$ cat config.mk
export PLATFORM = ihp-sg13g2
export DESIGN_NAME = mem_access_ctrl_flat
export DESIGN_NICKNAME = d
export VERILOG_FILES = /design/src/rtl/mem_access_ctrl_if.sv /design/src/rtl/mem_access_ctrl.sv /design/src/flat_wrapper.sv
export SDC_FILE = /design/constraint.sdc
export NUM_CORES = 1
export LEC_CHECK = 0
export BUFFER_PORTS_ARGS = -buffer_cell sg13g2_buf_2
export CAP_MARGIN = 20
export CORE_MARGIN = 20
export CORE_UTILIZATION = 52
export DETAILED_ROUTE_END_ITERATION = 10
export PLACE_DENSITY = 0.95
export SYNTH_ARGS = -nofsm -noshare
export SYNTH_HDL_FRONTEND = slang
export SYNTH_SLANG_ARGS = --single-unit
$ cat constraint.sdc
create_clock -name clk -period 2.13 [get_ports clk]
set_clock_uncertainty 0.2 [all_clocks]
set_input_delay 0.3195 -clock clk [delete_from_list [all_inputs] [get_ports clk]]
set_output_delay 0.3195 -clock clk [all_outputs]
set_load 0.005 [all_outputs]
$ cat src/rtl/mem_access_ctrl_if.sv
// Pipeline request/response and data-memory bus bundle for mem_access_ctrl.
// slave is the controller view; master is the pipeline plus memory view.
interface mem_access_ctrl_if;
    logic        req_valid;
    logic        req_ready;
    logic        req_we;
    logic [31:0] req_addr;
    logic [31:0] req_wdata;
    logic        resp_valid;
    logic [31:0] resp_rdata;
    logic        resp_err;
    logic        stall;
    logic        mem_valid;
    logic        mem_rw;
    logic [31:0] mem_addr;
    logic [31:0] mem_wr_data;
    logic        mem_ready;
    logic [31:0] mem_rd_data;

    modport slave (
        input  req_valid, req_we, req_addr, req_wdata,
        input  mem_ready, mem_rd_data,
        output req_ready, resp_valid, resp_rdata, resp_err, stall,
        output mem_valid, mem_rw, mem_addr, mem_wr_data
    );

    modport master (
        output req_valid, req_we, req_addr, req_wdata,
        output mem_ready, mem_rd_data,
        input  req_ready, resp_valid, resp_rdata, resp_err, stall,
        input  mem_valid, mem_rw, mem_addr, mem_wr_data
    );
endinterface

$ cat src/rtl/mem_access_ctrl.sv
// Load/store access controller: one outstanding data-memory access,
// range check, bounded wait with timeout, one-cycle response pulse.
module mem_access_ctrl #(
    parameter int ADDR_WORDS = 16,
    parameter int TIMEOUT    = 15
) (
    input logic          clk,
    input logic          rst_n,
    mem_access_ctrl_if.slave bus
);
    typedef enum logic [1:0] {IDLE, WAIT, RESP, ERR} state_t;

    localparam logic [7:0]  TMO   = 8'(TIMEOUT);
    localparam logic [31:0] LIMIT = 32'(ADDR_WORDS);

    state_t      state;
    state_t      state_d;
    logic [7:0]  cnt;
    logic [7:0]  cnt_d;
    logic        load_cmd;
    logic        done;
    logic        accept;
    logic        addr_ok;
    logic        mem_valid;
    logic        mem_rw;
    logic [31:0] mem_addr;
    logic [31:0] mem_wr_data;
    logic [31:0] resp_rdata;

    assign accept  = bus.req_valid && bus.req_ready;
    assign addr_ok = bus.req_addr < LIMIT;

    always_comb begin
        state_d  = state;
        cnt_d    = cnt;
        load_cmd = 1'b0;
        done     = 1'b0;
        unique case (state)
            IDLE: begin
                if (accept) begin
                    cnt_d = '0;
                    if (addr_ok) begin
                        state_d  = WAIT;
                        load_cmd = 1'b1;
                    end else begin
                        state_d = ERR;
                    end
                end
            end
            WAIT: begin
                cnt_d = cnt + 8'd1;
                // a reply in the timeout cycle still wins
                if (bus.mem_ready) begin
                    state_d = RESP;
                    done    = 1'b1;
                end else if (cnt_d == TMO) begin
                    state_d = ERR;
                end
            end
            RESP: state_d = IDLE;
            ERR:  state_d = IDLE;
        endcase
    end

    always_ff @(posedge clk or negedge rst_n) begin
        if (!rst_n) begin
            state       <= IDLE;
            cnt         <= '0;
            mem_valid   <= 1'b0;
            mem_rw      <= 1'b0;
            mem_addr    <= '0;
            mem_wr_data <= '0;
            resp_rdata  <= '0;
        end else begin
            state     <= state_d;
            cnt       <= cnt_d;
            mem_valid <= (state_d == WAIT);
            if (load_cmd) begin
                mem_addr    <= bus.req_addr;
                mem_rw      <= bus.req_we;
                mem_wr_data <= bus.req_wdata;
            end
            if (done && !mem_rw) begin
                resp_rdata <= bus.mem_rd_data;
            end
        end
    end

    assign bus.req_ready   = (state == IDLE);
    assign bus.resp_valid  = (state == RESP) || (state == ERR);
    assign bus.resp_err    = (state == ERR);
    assign bus.stall       = (state != IDLE) ||
                             (bus.req_valid && !bus.req_ready);
    assign bus.mem_valid   = mem_valid;
    assign bus.mem_rw      = mem_rw;
    assign bus.mem_addr    = mem_addr;
    assign bus.mem_wr_data = mem_wr_data;
    assign bus.resp_rdata  = resp_rdata;
endmodule
$ cat src/flat_wrapper.sv
// flat-port wrapper written by rule: the top's interface ports become plain ports
module mem_access_ctrl_flat 
#(
    parameter int ADDR_WORDS = 16,
    parameter int TIMEOUT    = 15
)
  (clk, rst_n, bus_req_valid, bus_req_we, bus_req_addr, bus_req_wdata, bus_mem_ready, bus_mem_rd_data, bus_req_ready, bus_resp_valid, bus_resp_rdata, bus_resp_err, bus_stall, bus_mem_valid, bus_mem_rw, bus_mem_addr, bus_mem_wr_data);
  mem_access_ctrl_if bus_i ();
  input logic clk;
  input logic rst_n;
  input wire logic [$bits(bus_i.req_valid)-1:0] bus_req_valid;
  input wire logic [$bits(bus_i.req_we)-1:0] bus_req_we;
  input wire logic [$bits(bus_i.req_addr)-1:0] bus_req_addr;
  input wire logic [$bits(bus_i.req_wdata)-1:0] bus_req_wdata;
  input wire logic [$bits(bus_i.mem_ready)-1:0] bus_mem_ready;
  input wire logic [$bits(bus_i.mem_rd_data)-1:0] bus_mem_rd_data;
  output wire logic [$bits(bus_i.req_ready)-1:0] bus_req_ready;
  output wire logic [$bits(bus_i.resp_valid)-1:0] bus_resp_valid;
  output wire logic [$bits(bus_i.resp_rdata)-1:0] bus_resp_rdata;
  output wire logic [$bits(bus_i.resp_err)-1:0] bus_resp_err;
  output wire logic [$bits(bus_i.stall)-1:0] bus_stall;
  output wire logic [$bits(bus_i.mem_valid)-1:0] bus_mem_valid;
  output wire logic [$bits(bus_i.mem_rw)-1:0] bus_mem_rw;
  output wire logic [$bits(bus_i.mem_addr)-1:0] bus_mem_addr;
  output wire logic [$bits(bus_i.mem_wr_data)-1:0] bus_mem_wr_data;
  assign bus_i.req_valid = bus_req_valid;
  assign bus_i.req_we = bus_req_we;
  assign bus_i.req_addr = bus_req_addr;
  assign bus_i.req_wdata = bus_req_wdata;
  assign bus_i.mem_ready = bus_mem_ready;
  assign bus_i.mem_rd_data = bus_mem_rd_data;
  assign bus_req_ready = bus_i.req_ready;
  assign bus_resp_valid = bus_i.resp_valid;
  assign bus_resp_rdata = bus_i.resp_rdata;
  assign bus_resp_err = bus_i.resp_err;
  assign bus_stall = bus_i.stall;
  assign bus_mem_valid = bus_i.mem_valid;
  assign bus_mem_rw = bus_i.mem_rw;
  assign bus_mem_addr = bus_i.mem_addr;
  assign bus_mem_wr_data = bus_i.mem_wr_data;
  mem_access_ctrl #(.ADDR_WORDS(ADDR_WORDS), .TIMEOUT(TIMEOUT)) u_core (.clk(clk), .rst_n(rst_n), .bus(bus_i));
endmodule
==> results of run 1 <==
==> layout by cell type (no fill, tap or decap), types with 4 or more instances in the layout <==
cell type and n:
nor2b_1 29, inv_1 13, nor2_1 5, nand2_1 8
o21ai_1 5, dlygate4sd3_1 70, dfrbpq_1 108, nand3_1 4
buf_1 33, nor4_1 7, buf_8 16, buf_2 206
mux2_1 74
==> worst max-delay path, cell delays in order <==
cell	delay [ns]
dlygate4sd3_1	0.35
buf_2	0.09
inv_1	0.04
or2_1	0.11
nor4_2	0.10
buf_1	0.21
buf_1	0.21
buf_1	0.20
nor2b_1	0.07
==> cells by family (layout without fill, tap and decap cells) <==
family / count (synthesis) / after routing / synth area share [%]
AOI/OAI and AO/OA: 11 / 11 / 1.48
buffers and inverters: 22 / 339 / 2.57
DFF: 108 / 108 / 69.4
muxes: 74 / 74 / 17.6
and+or+nand+nor: 71 / 71 / 8.88
==> Yosys cell counts <==
cell type  instances
nand4_1            2
nor4_2             1
a21o_1             2
buf_8              2
nand2_1            8
nand2b_1           1
and2_1             3
inv_1              9
buf_4              1
buf_1              3
nor4_1             7
mux2_1            74
or4_1              1
a22oi_1            3
a21oi_1            1
nor3_2             1
dfrbpq_1         108
and4_1             2
nor2_1             5
or3_1              1
buf_2              7
o21ai_1            5
nand3_1            4
nor3_1             3
or2_1              3
nor2b_1           29
==> path summary, 6_finish.rpt <==
kind	end	startpoint	slack, ns
min	u_core.bus.mem_addr[20]$_DFFE_PN0P_	rst_n	0.03
min in group clk	u_core.bus.mem_wr_data[18]$_DFFE_PN0P_	bus_req_wdata[18]	0.04
max in group asynchronous	u_core.bus.mem_wr_data[26]$_DFFE_PN0P_	rst_n	1.07
max	u_core.bus.mem_addr[28]$_DFFE_PN0P_	bus_req_valid	0.45
max reg2reg	u_core.bus.resp_rdata[23]$_DFFE_PN0P_	u_core.state[0]$_DFF_PN0_	0.57
min reg2reg	u_core.bus.mem_addr[25]$_DFFE_PN0P_	u_core.bus.mem_addr[25]$_DFFE_PN0P_	0.08
==> flip-flops by register name, indices dropped and copies added (netlist names) <==
register and count:
u_core.cnt 8, u_core.state 2, u_core.bus.mem_rw 1, u_core.bus.mem_addr 32, u_core.bus.resp_rdata 32, u_core.bus.mem_wr_data 32, u_core.bus.mem_valid 1
==> timing repair <==
| action | CTS | global route |
|---|---|---|
| hold buffers | 69 | 1 |
| endpoints found under the hold margin | 69 | 1 |
| setup buffers | 0 | 0 |
==> cell type report <==
class	count	area share (%)
Sequential cell	108	47.5
Timing Repair Buffer	309	29.2
Multi-Input combinational cell	156	19.1
Clock buffer	17	3.52
Inverter	9	0.440
Clock inverter	4	0.196
==> routing by layer <==
| metal | GRT usage [%] | vias up | share of wire, % |
|---|---|---|---|
| Metal5 | 0 | - | 0 |
| Metal4 | 0.754 | 0 | 3.1 |
| Metal3 | 14.3 | 99 | 39 |
| Metal2 | 30.6 | 1748 | 58 |
| Metal1 | - | 1713 | - |
==> through the flow <==
stage          hold WS (ns)  utilization, %  std cells  total power, W
2_1_floorplan        0.0635               -        286         0.00376
3_3_place_gp         0.0653            67.9        512         0.00420
3_5_place_dp         0.0658            67.9        512         0.00426
4_1_cts            0.000568            78.8        602         0.00536
5_1_grt              0.0179            78.9        603         0.00557
6_report             0.0268            78.9        603         0.00540
==> power breakdown <==
group,internal [W],switching [W]
clock,0.000573,0.000478
sequential,0.00323,0.000159
combinational,0.000550,0.000405
==> impl_metrics.json, run 1 <==
{
  "status": "complete, but fails checks",
  "violations": "fanout limit",
  "cts.reportedPaths.clkPinSlew_ns": 0.04,
  "setup-tns-final_ns": 0,
  "initial_core_util_pct": 54.0,
  "synth_seq_area_share_pct": 69.4,
  "place_ws_ns": 0.165,
  "die_w_um": 161,
  "fanout_violations": 1,
  "nets": 702,
  "setup_viol": 0,
  "p_per_area_nw_per_um2": 485,
  "wl_metal3_mm": 8.27,
  "syn2layout_area_growth_pct": 46.2,
  "crit_path_max_fanout": 8,
  "numCtsBuffers": 17,
  "grt_pass1_wl_mm": 30.6,
  "layout-drive-gt1-share_pct": 37.3,
  "crit_arrival_ns": 1.70,
  "root_buffer": "buf_4",
  "post_drt_wl_per_cell_um": 35.4,
  "final_area_um2": 11100,
  "max_cap_violations": 0,
  "worstMarginPinSlew_ns": 0.327,
  "finalWirelength_mm": 21.3,
  "gp_congestion": 0.587,
  "synth_top_area_share_pct": 69.4,
  "max-slew-margin-rel_pct": 87.0,
  "syn_nets": 387,
  "ys_warn_count": 1,
  "grt.total_usage_pct": 10.9,
  "dieArea_um2": 25900,
  "rr_worst_depth": 4,
  "ys_ff_latch": 108,
  "grt_pass1_vias": 3674,
  "syn_area_um2": 7620,
  "clock-sinks": 108,
  "ys_types": 26,
  "multi_input_area_um2": 2130,
  "syn_inst": 286,
  "dpl-instance-area_um2": 9580,
  "io_pins": 203,
  "drcViolationCount": 0,
  "yosys.area.top_type": "dfrbpq_1",
  "grt_overflow": 0,
  "tap_cells": 0,
  "avgSynthCellArea_um2": 26.6,
  "synth_area_leaders": "dfrbpq_1, mux2_1, nor2b_1",
  "dpl.hpwl_mm": 14.8,
  "final_antenna_net_count": 0,
  "port_buffers": 202,
  "antenna_found_initial": 0,
  "via_per_inst": 5.90,
  "dr_total_vias": 3560,
  "drt_iter0_drc": 237,
  "final-max-slew-violation-count": 0,
  "metal4_wirelength_um": 651,
  "cts_resized": 0,
  "worst_slack_ns": 0.445,
  "worstPathRequired_ns": 2.15,
  "chipHeight_um": 161,
  "hold_path_class": "input port to asynchronous set/reset pin",
  "core-area_um2": 14100,
  "worstSetupEndpointType": "register",
  "fin_crit_ns": 1.68,
  "ir_drop_mv": 8.69,
  "wl_metal2_mm": 12.4,
  "critPathKind": "input port to register",
  "rsz0062_at_grt": "no",
  "rows": 31,
  "period_share_pct": 79.1,
  "hold_violations": 0,
  "htree_levels": 4,
  "clockBufferDepth": 2,
  "cts_tree": "done",
  "first_pass_iters": 4,
  "fmax_mhz": 594,
  "grt_max_degree": 17,
  "crit_path_start_kind": "input port",
  "diodes": 0,
  "p_leak_nw": 296,
  "ff_latch_area_um2": 5290,
  "clock_latency_ns": 0.34,
  "fillers": 486
}
Power figures use the tool's default switching activity.
==> inputs of run 2 (changes only) <==
- CORE_UTILIZATION: 52 -> 48
- PLACE_DENSITY: 0.95 -> 0.93
- clock period: 2.13 -> 1.66 ns (I/O delays scaled with it)
==> run 2 against run 1 <==
Critical path depth decreased by 1. Worst hold slack improved by 0.0042 ns. Cell area increased by 1.7%. Highest routed layer is now Metal5. Sequential cell count unchanged. Non-clock buffer count increased by 5. Final cell count increased by 0.83%. Clock-buffer cell count unchanged. The flow still finishes with violations (fanout limit). Setup slack got worse by 0.36 ns. Power increased by 28%. Sequential share of layout area decreased by 0.81 points. Via count decreased by 2.7%. Die area increased by 6.2%.
==> impl_metrics.json, run 2 (synthesized netlist as in run 1, its figures left out) <==
{
  "p_per_area_nw_per_um2": 610,
  "clockBufferDepth": 2,
  "grt_max_degree": 17,
  "top_regs": "u_core.bus.mem_addr x32, u_core.bus.mem_wr_data x32, u_core.bus.resp_rdata x32",
  "status": "complete, but fails checks",
  "die_w_um": 166,
  "fin_crit_ns": 1.58,
  "grt.total_usage_pct": 9.89,
  "worstSetupEndpointType": "register",
  "layout-drive-gt1-share_pct": 39.1,
  "post_drt_wl_per_cell_um": 33.4,
  "dieArea_um2": 27600,
  "htree_levels": 4,
  "period_share_pct": 95.0,
  "grt_pass1_wl_mm": 30.2,
  "p_total_w": 0.00691,
  "port_buffers": 202,
  "grt_overflow": 0,
  "hold_violations": 0,
  "power_frac_clock_pct": 19.5,
  "switching_share_pct": 18.9,
  "fillers": 581,
  "finalWirelength_mm": 20.3,
  "worstPathRequired_ns": 1.67,
  "rsz0062_at_grt": "no",
  "crit_arrival_ns": 1.59,
  "core-area_um2": 15200,
  "crit_path_max_fanout": 8,
  "dpl.hpwl_mm": 14.6,
  "cts_tree": "done",
  "grt_pass1_vias": 3713,
  "final-max-slew-violation-count": 0,
  "diodes": 0,
  "mostFrequentLayoutCell": "buf_2",
  "numCtsBuffers": 17,
  "antenna_found_initial": 0,
  "place_ws_ns": -0.328,
  "fanout_violations": 1,
  "crit_path_start_kind": "input port",
  "p_comb_share_pct": 17.4,
  "p_leak_nw": 355,
  "hold_path_class": "input port to register",
  "clock-sinks": 108,
  "dr_total_vias": 3463,
  "post-cts-setup-buffers": 0,
  "critPathKind": "input port to register",
  "cts.reportedPaths.clkPinSlew_ns": 0.04,
  "drt_iter0_drc": 164,
  "layout_common_cells": "buf_2, dfrbpq_1, mux2_1, dlygate4sd3_1, nor2b_1",
  "via_per_inst": 5.70,
  "syn2layout_area_growth_pct": 48.7,
  "fmax_mhz": 634,
  "max_cap_violations": 0,
  "drcViolationCount": 0,
  "initial_core_util_pct": 50.1,
  "power_switching_w": 0.00130,
  "rows": 32,
  "worstMarginPinSlew_ns": 0.263,
  "worst_slack_ns": 0.0834,
  "violations": "fanout limit",
  "seqPwrFrac_pct": 63.2,
  "chipHeight_um": 166,
  "tap_cells": 0,
  "io_pins": 203,
  "setup_viol": 0,
  "root_buffer": "buf_4",
  "nets": 707,
  "first_pass_iters": 4,
  "clock_latency_ns": 0.33,
  "max-slew-margin-rel_pct": 89.5,
  "p_int_w": 0.00560,
  "gp_congestion": 0.594,
  "ir_drop_mv": 15.3,
  "final_antenna_net_count": 0
}
-- run 2: cell count changes in the layout (fill, tap and decap cells not counted) --
| cell | delta |
|---|---|
| buf_8 | +8 |
| buf_1 | -10 |
| dlygate4sd3_1 | +2 |
| buf_2 | +5 |
-- run 2: through the flow --
step | std cells | hold slack [ns] | area [um2] | utilization (%) | TNS, ns
detailed placement | 515 | 0.0664 | 9740 | 64.0 | -6.18
global route | 608 | 0.0127 | 11300 | 74.5 | 0
finish | 608 | 0.0310 | 11300 | 74.5 | 0
CTS | 608 | 0.0174 | 11300 | 74.5 | 0
global placement | 513 | 0.0634 | 9730 | 63.9 | -0.0532
floorplan | 286 | 0.0635 | 7620 | - | 0
-- run 2: layout make-up --
cell class / count / area [um2] / share of cell area [%]
Clock buffer: 17 / 392 / 3.46
Clock inverter: 4 / 21.8 / 0.192
Inverter: 9 / 49.0 / 0.432
Multi-Input combinational cell: 156 / 2130 / 18.8
Sequential cell: 108 / 5290 / 46.7
Timing Repair Buffer: 314 / 3450 / 30.4
-- run 2: routing by layer --
layer,up-vias,track usage [%],wire (um)
Metal4,2,0.179,520
Metal2,1653,27.8,12100
Metal3,90,13.4,7690
Metal5,-,0,5
Metal1,1718,-,-
-- run 2: timing repair --
action / CTS / global route
hold buffers: 72 / 0
setup endpoints to repair: 0 / 8
endpoints found under the hold margin: 75 / 0
gates resized for setup: 0 / 1
-- run 2: critical path: stages --
cell,delay [ns]
buf_2,0.06
nor4_1,0.23
nand4_1,0.23
nor4_2,0.25
buf_8,0.15
buf_8,0.08
buf_2,0.15
mux2_1,0.19
-- run 2: worst paths after layout --
kind                            depth (start not counted)  slack (ns)                                endpoint                                start
worst min register to register                          1        0.07     u_core.bus.mem_addr[22]$_DFFE_PN0P_  u_core.bus.mem_addr[22]$_DFFE_PN0P_
min in group asynchronous                               2        0.34     u_core.bus.mem_addr[29]$_DFFE_PN0P_                                rst_n
max in group asynchronous                               6        0.28           u_core.bus.mem_rw$_DFFE_PN0P_                                rst_n
worst max register to register                          6        0.13  u_core.bus.mem_wr_data[25]$_DFFE_PN0P_            u_core.state[1]$_DFF_PN0_
worst max-delay path                                    8        0.08  u_core.bus.mem_wr_data[25]$_DFFE_PN0P_                     bus_req_addr[22]
worst min-delay path                                    4        0.03               u_core.state[1]$_DFF_PN0_                      bus_req_addr[9]
-- run 2: power groups by stage --
| stage | clock [W] | combinational [W] | sequential [W] |
|---|---|---|---|
| after floorplan | 0 | 0.000484 | 0.00433 |
| after global placement | 0 | 0.00104 | 0.00436 |
| after detailed placement | 0 | 0.00108 | 0.00438 |
| final | 0.00134 | 0.00120 | 0.00436 |
| after global routing | 0.00144 | 0.00130 | 0.00439 |
| after CTS | 0.00137 | 0.00119 | 0.00434 |
==> inputs of run 3 (changes only) <==
- BUFFER_PORTS_ARGS: -buffer_cell sg13g2_buf_2 -> unset
- CORE_UTILIZATION: 48 -> 60
- DONT_BUFFER_PORTS: unset -> 1
- PLACE_DENSITY: 0.93 -> 0.92
==> run 3 against run 2 <==
The flow finishes with violations (hold timing, fanout limit). Highest routed layer unchanged. Largest cell class unchanged. Combinational power decreased by 38%. Maximum frequency rose by 3.6%. Clock power is essentially flat. Critical path depth decreased by 4. Via count fell by 23%. Die area fell by 15%.
==> impl_metrics.json, run 3 (synthesized netlist as in run 1, its figures left out) <==
{
  "multi_input_area_um2": 2130,
  "grt_pass1_vias": 2788,
  "worstMarginPinSlew_ns": 0.374,
  "nets": 484,
  "crit_path_max_fanout": 8,
  "wl_metal2_mm": 11.1,
  "drcViolationCount": 0,
  "fin_crit_ns": 1.52,
  "core-area_um2": 12300,
  "dpl-instance-area_um2": 7740,
  "tap_cells": 0,
  "dr_total_vias": 2664,
  "top_layer": "Metal5",
  "rsz0062_at_grt": "no",
  "max_cap_violations": 0,
  "worstPathRequired_ns": 1.67,
  "setup-tns-final_ns": 0,
  "syn2layout_area_growth_pct": 22.5,
  "chipHeight_um": 153,
  "crit_slowest_cell": "nor3_2",
  "hold_path_class": "input port to asynchronous set/reset pin",
  "crit_path_start_kind": "register",
  "post-cts-setup-buffers": 0,
  "wl_metal3_mm": 6.01,
  "layout-drive-gt1-share_pct": 8.05,
  "hold_buffers": 72,
  "grt_overflow": 0,
  "root_buffer": "buf_4",
  "period_share_pct": 91.7,
  "metal4_wirelength_um": 307,
  "path_buf_inv": 1,
  "finalWirelength_mm": 17.4,
  "hold_violations": 108,
  "fillers": 396,
  "dpl.hpwl_mm": 11.8,
  "post_drt_wl_per_cell_um": 45.2,
  "gp_congestion": 0.558,
  "cts_tree": "done",
  "critPathKind": "register to register",
  "clock-sinks": 108,
  "grt_max_degree": 109,
  "final-max-slew-violation-count": 0,
  "grt_pass1_wl_mm": 25.0,
  "worstSetupEndpointType": "register",
  "cpPeakStageDelay_ns": 0.34,
  "final_antenna_net_count": 0,
  "die_w_um": 153,
  "fmax_mhz": 657,
  "antenna_found_initial": 0,
  "p_leak_nw": 281,
  "diodes": 0,
  "top_regs": "u_core.bus.mem_addr x32, u_core.bus.mem_wr_data x32, u_core.bus.resp_rdata x32",
  "initial_core_util_pct": 61.9,
  "numCtsBuffers": 17,
  "htree_levels": 4,
  "fanout_violations": 1,
  "reg2reg_from": "u_core.state[0]$_DFF_PN0_",
  "io_pins": 203,
  "cpLargestDelayFamily": "simple AND/OR/NAND/NOR gates",
  "violations": "hold timing, fanout limit",
  "port_buffers": 0,
  "grt.total_usage_pct": 10.0,
  "first_pass_iters": 4,
  "startpoint": "u_core.state[0]$_DFF_PN0_",
  "clock_latency_ns": 0.33,
  "drt_iter0_drc": 160,
  "clockBufferDepth": 2,
  "crit_arrival_ns": 1.53,
  "rows": 29,
  "layout_common_cells": "dfrbpq_1, mux2_1, dlygate4sd3_1, nor2b_1, buf_8",
  "p_per_area_nw_per_um2": 697,
  "mostFrequentLayoutCell": "dfrbpq_1",
  "dieArea_um2": 23300,
  "whs_ns": -0.182,
  "ff_latch_area_um2": 5290,
  "ir_drop_mv": 13.6,
  "via_per_inst": 6.92,
  "status": "complete, but fails checks",
  "setup_viol": 0,
  "cp_cell_sequence": "nand2b_1 > nor3_2 > buf_2 > mux2_1",
  "max-slew-margin-rel_pct": 85.1,
  "cts.reportedPaths.clkPinSlew_ns": 0.04,
  "final_area_um2": 9330
}
## run 3: path summary, 6_finish.rpt
check / end / slack, ns / depth (start not counted)
setup / recovery: u_core.bus.resp_rdata[8]$_DFFE_PN0P_ / 0.14 / 4
hold / removal: u_core.bus.resp_rdata[8]$_DFFE_PN0P_ / -0.18 / 0
setup reg to reg: u_core.bus.resp_rdata[8]$_DFFE_PN0P_ / 0.14 / 4
max in group asynchronous: u_core.bus.mem_wr_data[10]$_DFFE_PN0P_ / 1.38 / 0
hold reg to reg: u_core.bus.mem_addr[15]$_DFFE_PN0P_ / 0.09 / 1
min in group clk: u_core.bus.resp_rdata[7]$_DFFE_PN0P_ / 0.02 / 3
## run 3: repair_timing
item | 4_1_cts | 5_1_grt
hold endpoints to repair | 181 | 108
gates resized for setup | 0 | 0
setup endpoints to repair | 0 | 0
## run 3: routing by layer
layer	GRT usage [%]	vias up
Metal5	0	-
Metal4	0.0783	2
Metal3	11.9	39
Metal2	30.5	1340
Metal1	-	1283
## run 3: through the flow
step	std cells	setup slack (ns)	utilization, %	total power, W
after floorplan	286	0.160	-	0.00482
after global placement	292	0.0652	62.9	0.00501
after detailed placement	292	0.0414	62.9	0.00505
after CTS	385	0.163	75.8	0.00647
after global routing	385	0.0816	75.8	0.00670
final	385	0.138	75.8	0.00651
## run 3: final cells by class
cell class / count / area share (%)
Clock inverter: 4 / 0.233
Sequential cell: 108 / 56.7
Multi-Input combinational cell: 156 / 22.9
Timing Repair Buffer: 91 / 15.5
Inverter: 9 / 0.525
Clock buffer: 17 / 4.20
## run 3: report_power, final
part | switching [W] | total (W) | internal (W)
combinational | 0.000283 | 0.000739 | 0.000455
sequential | 0.000290 | 0.00445 | 0.00416
clock | 0.000587 | 0.00132 | 0.000734
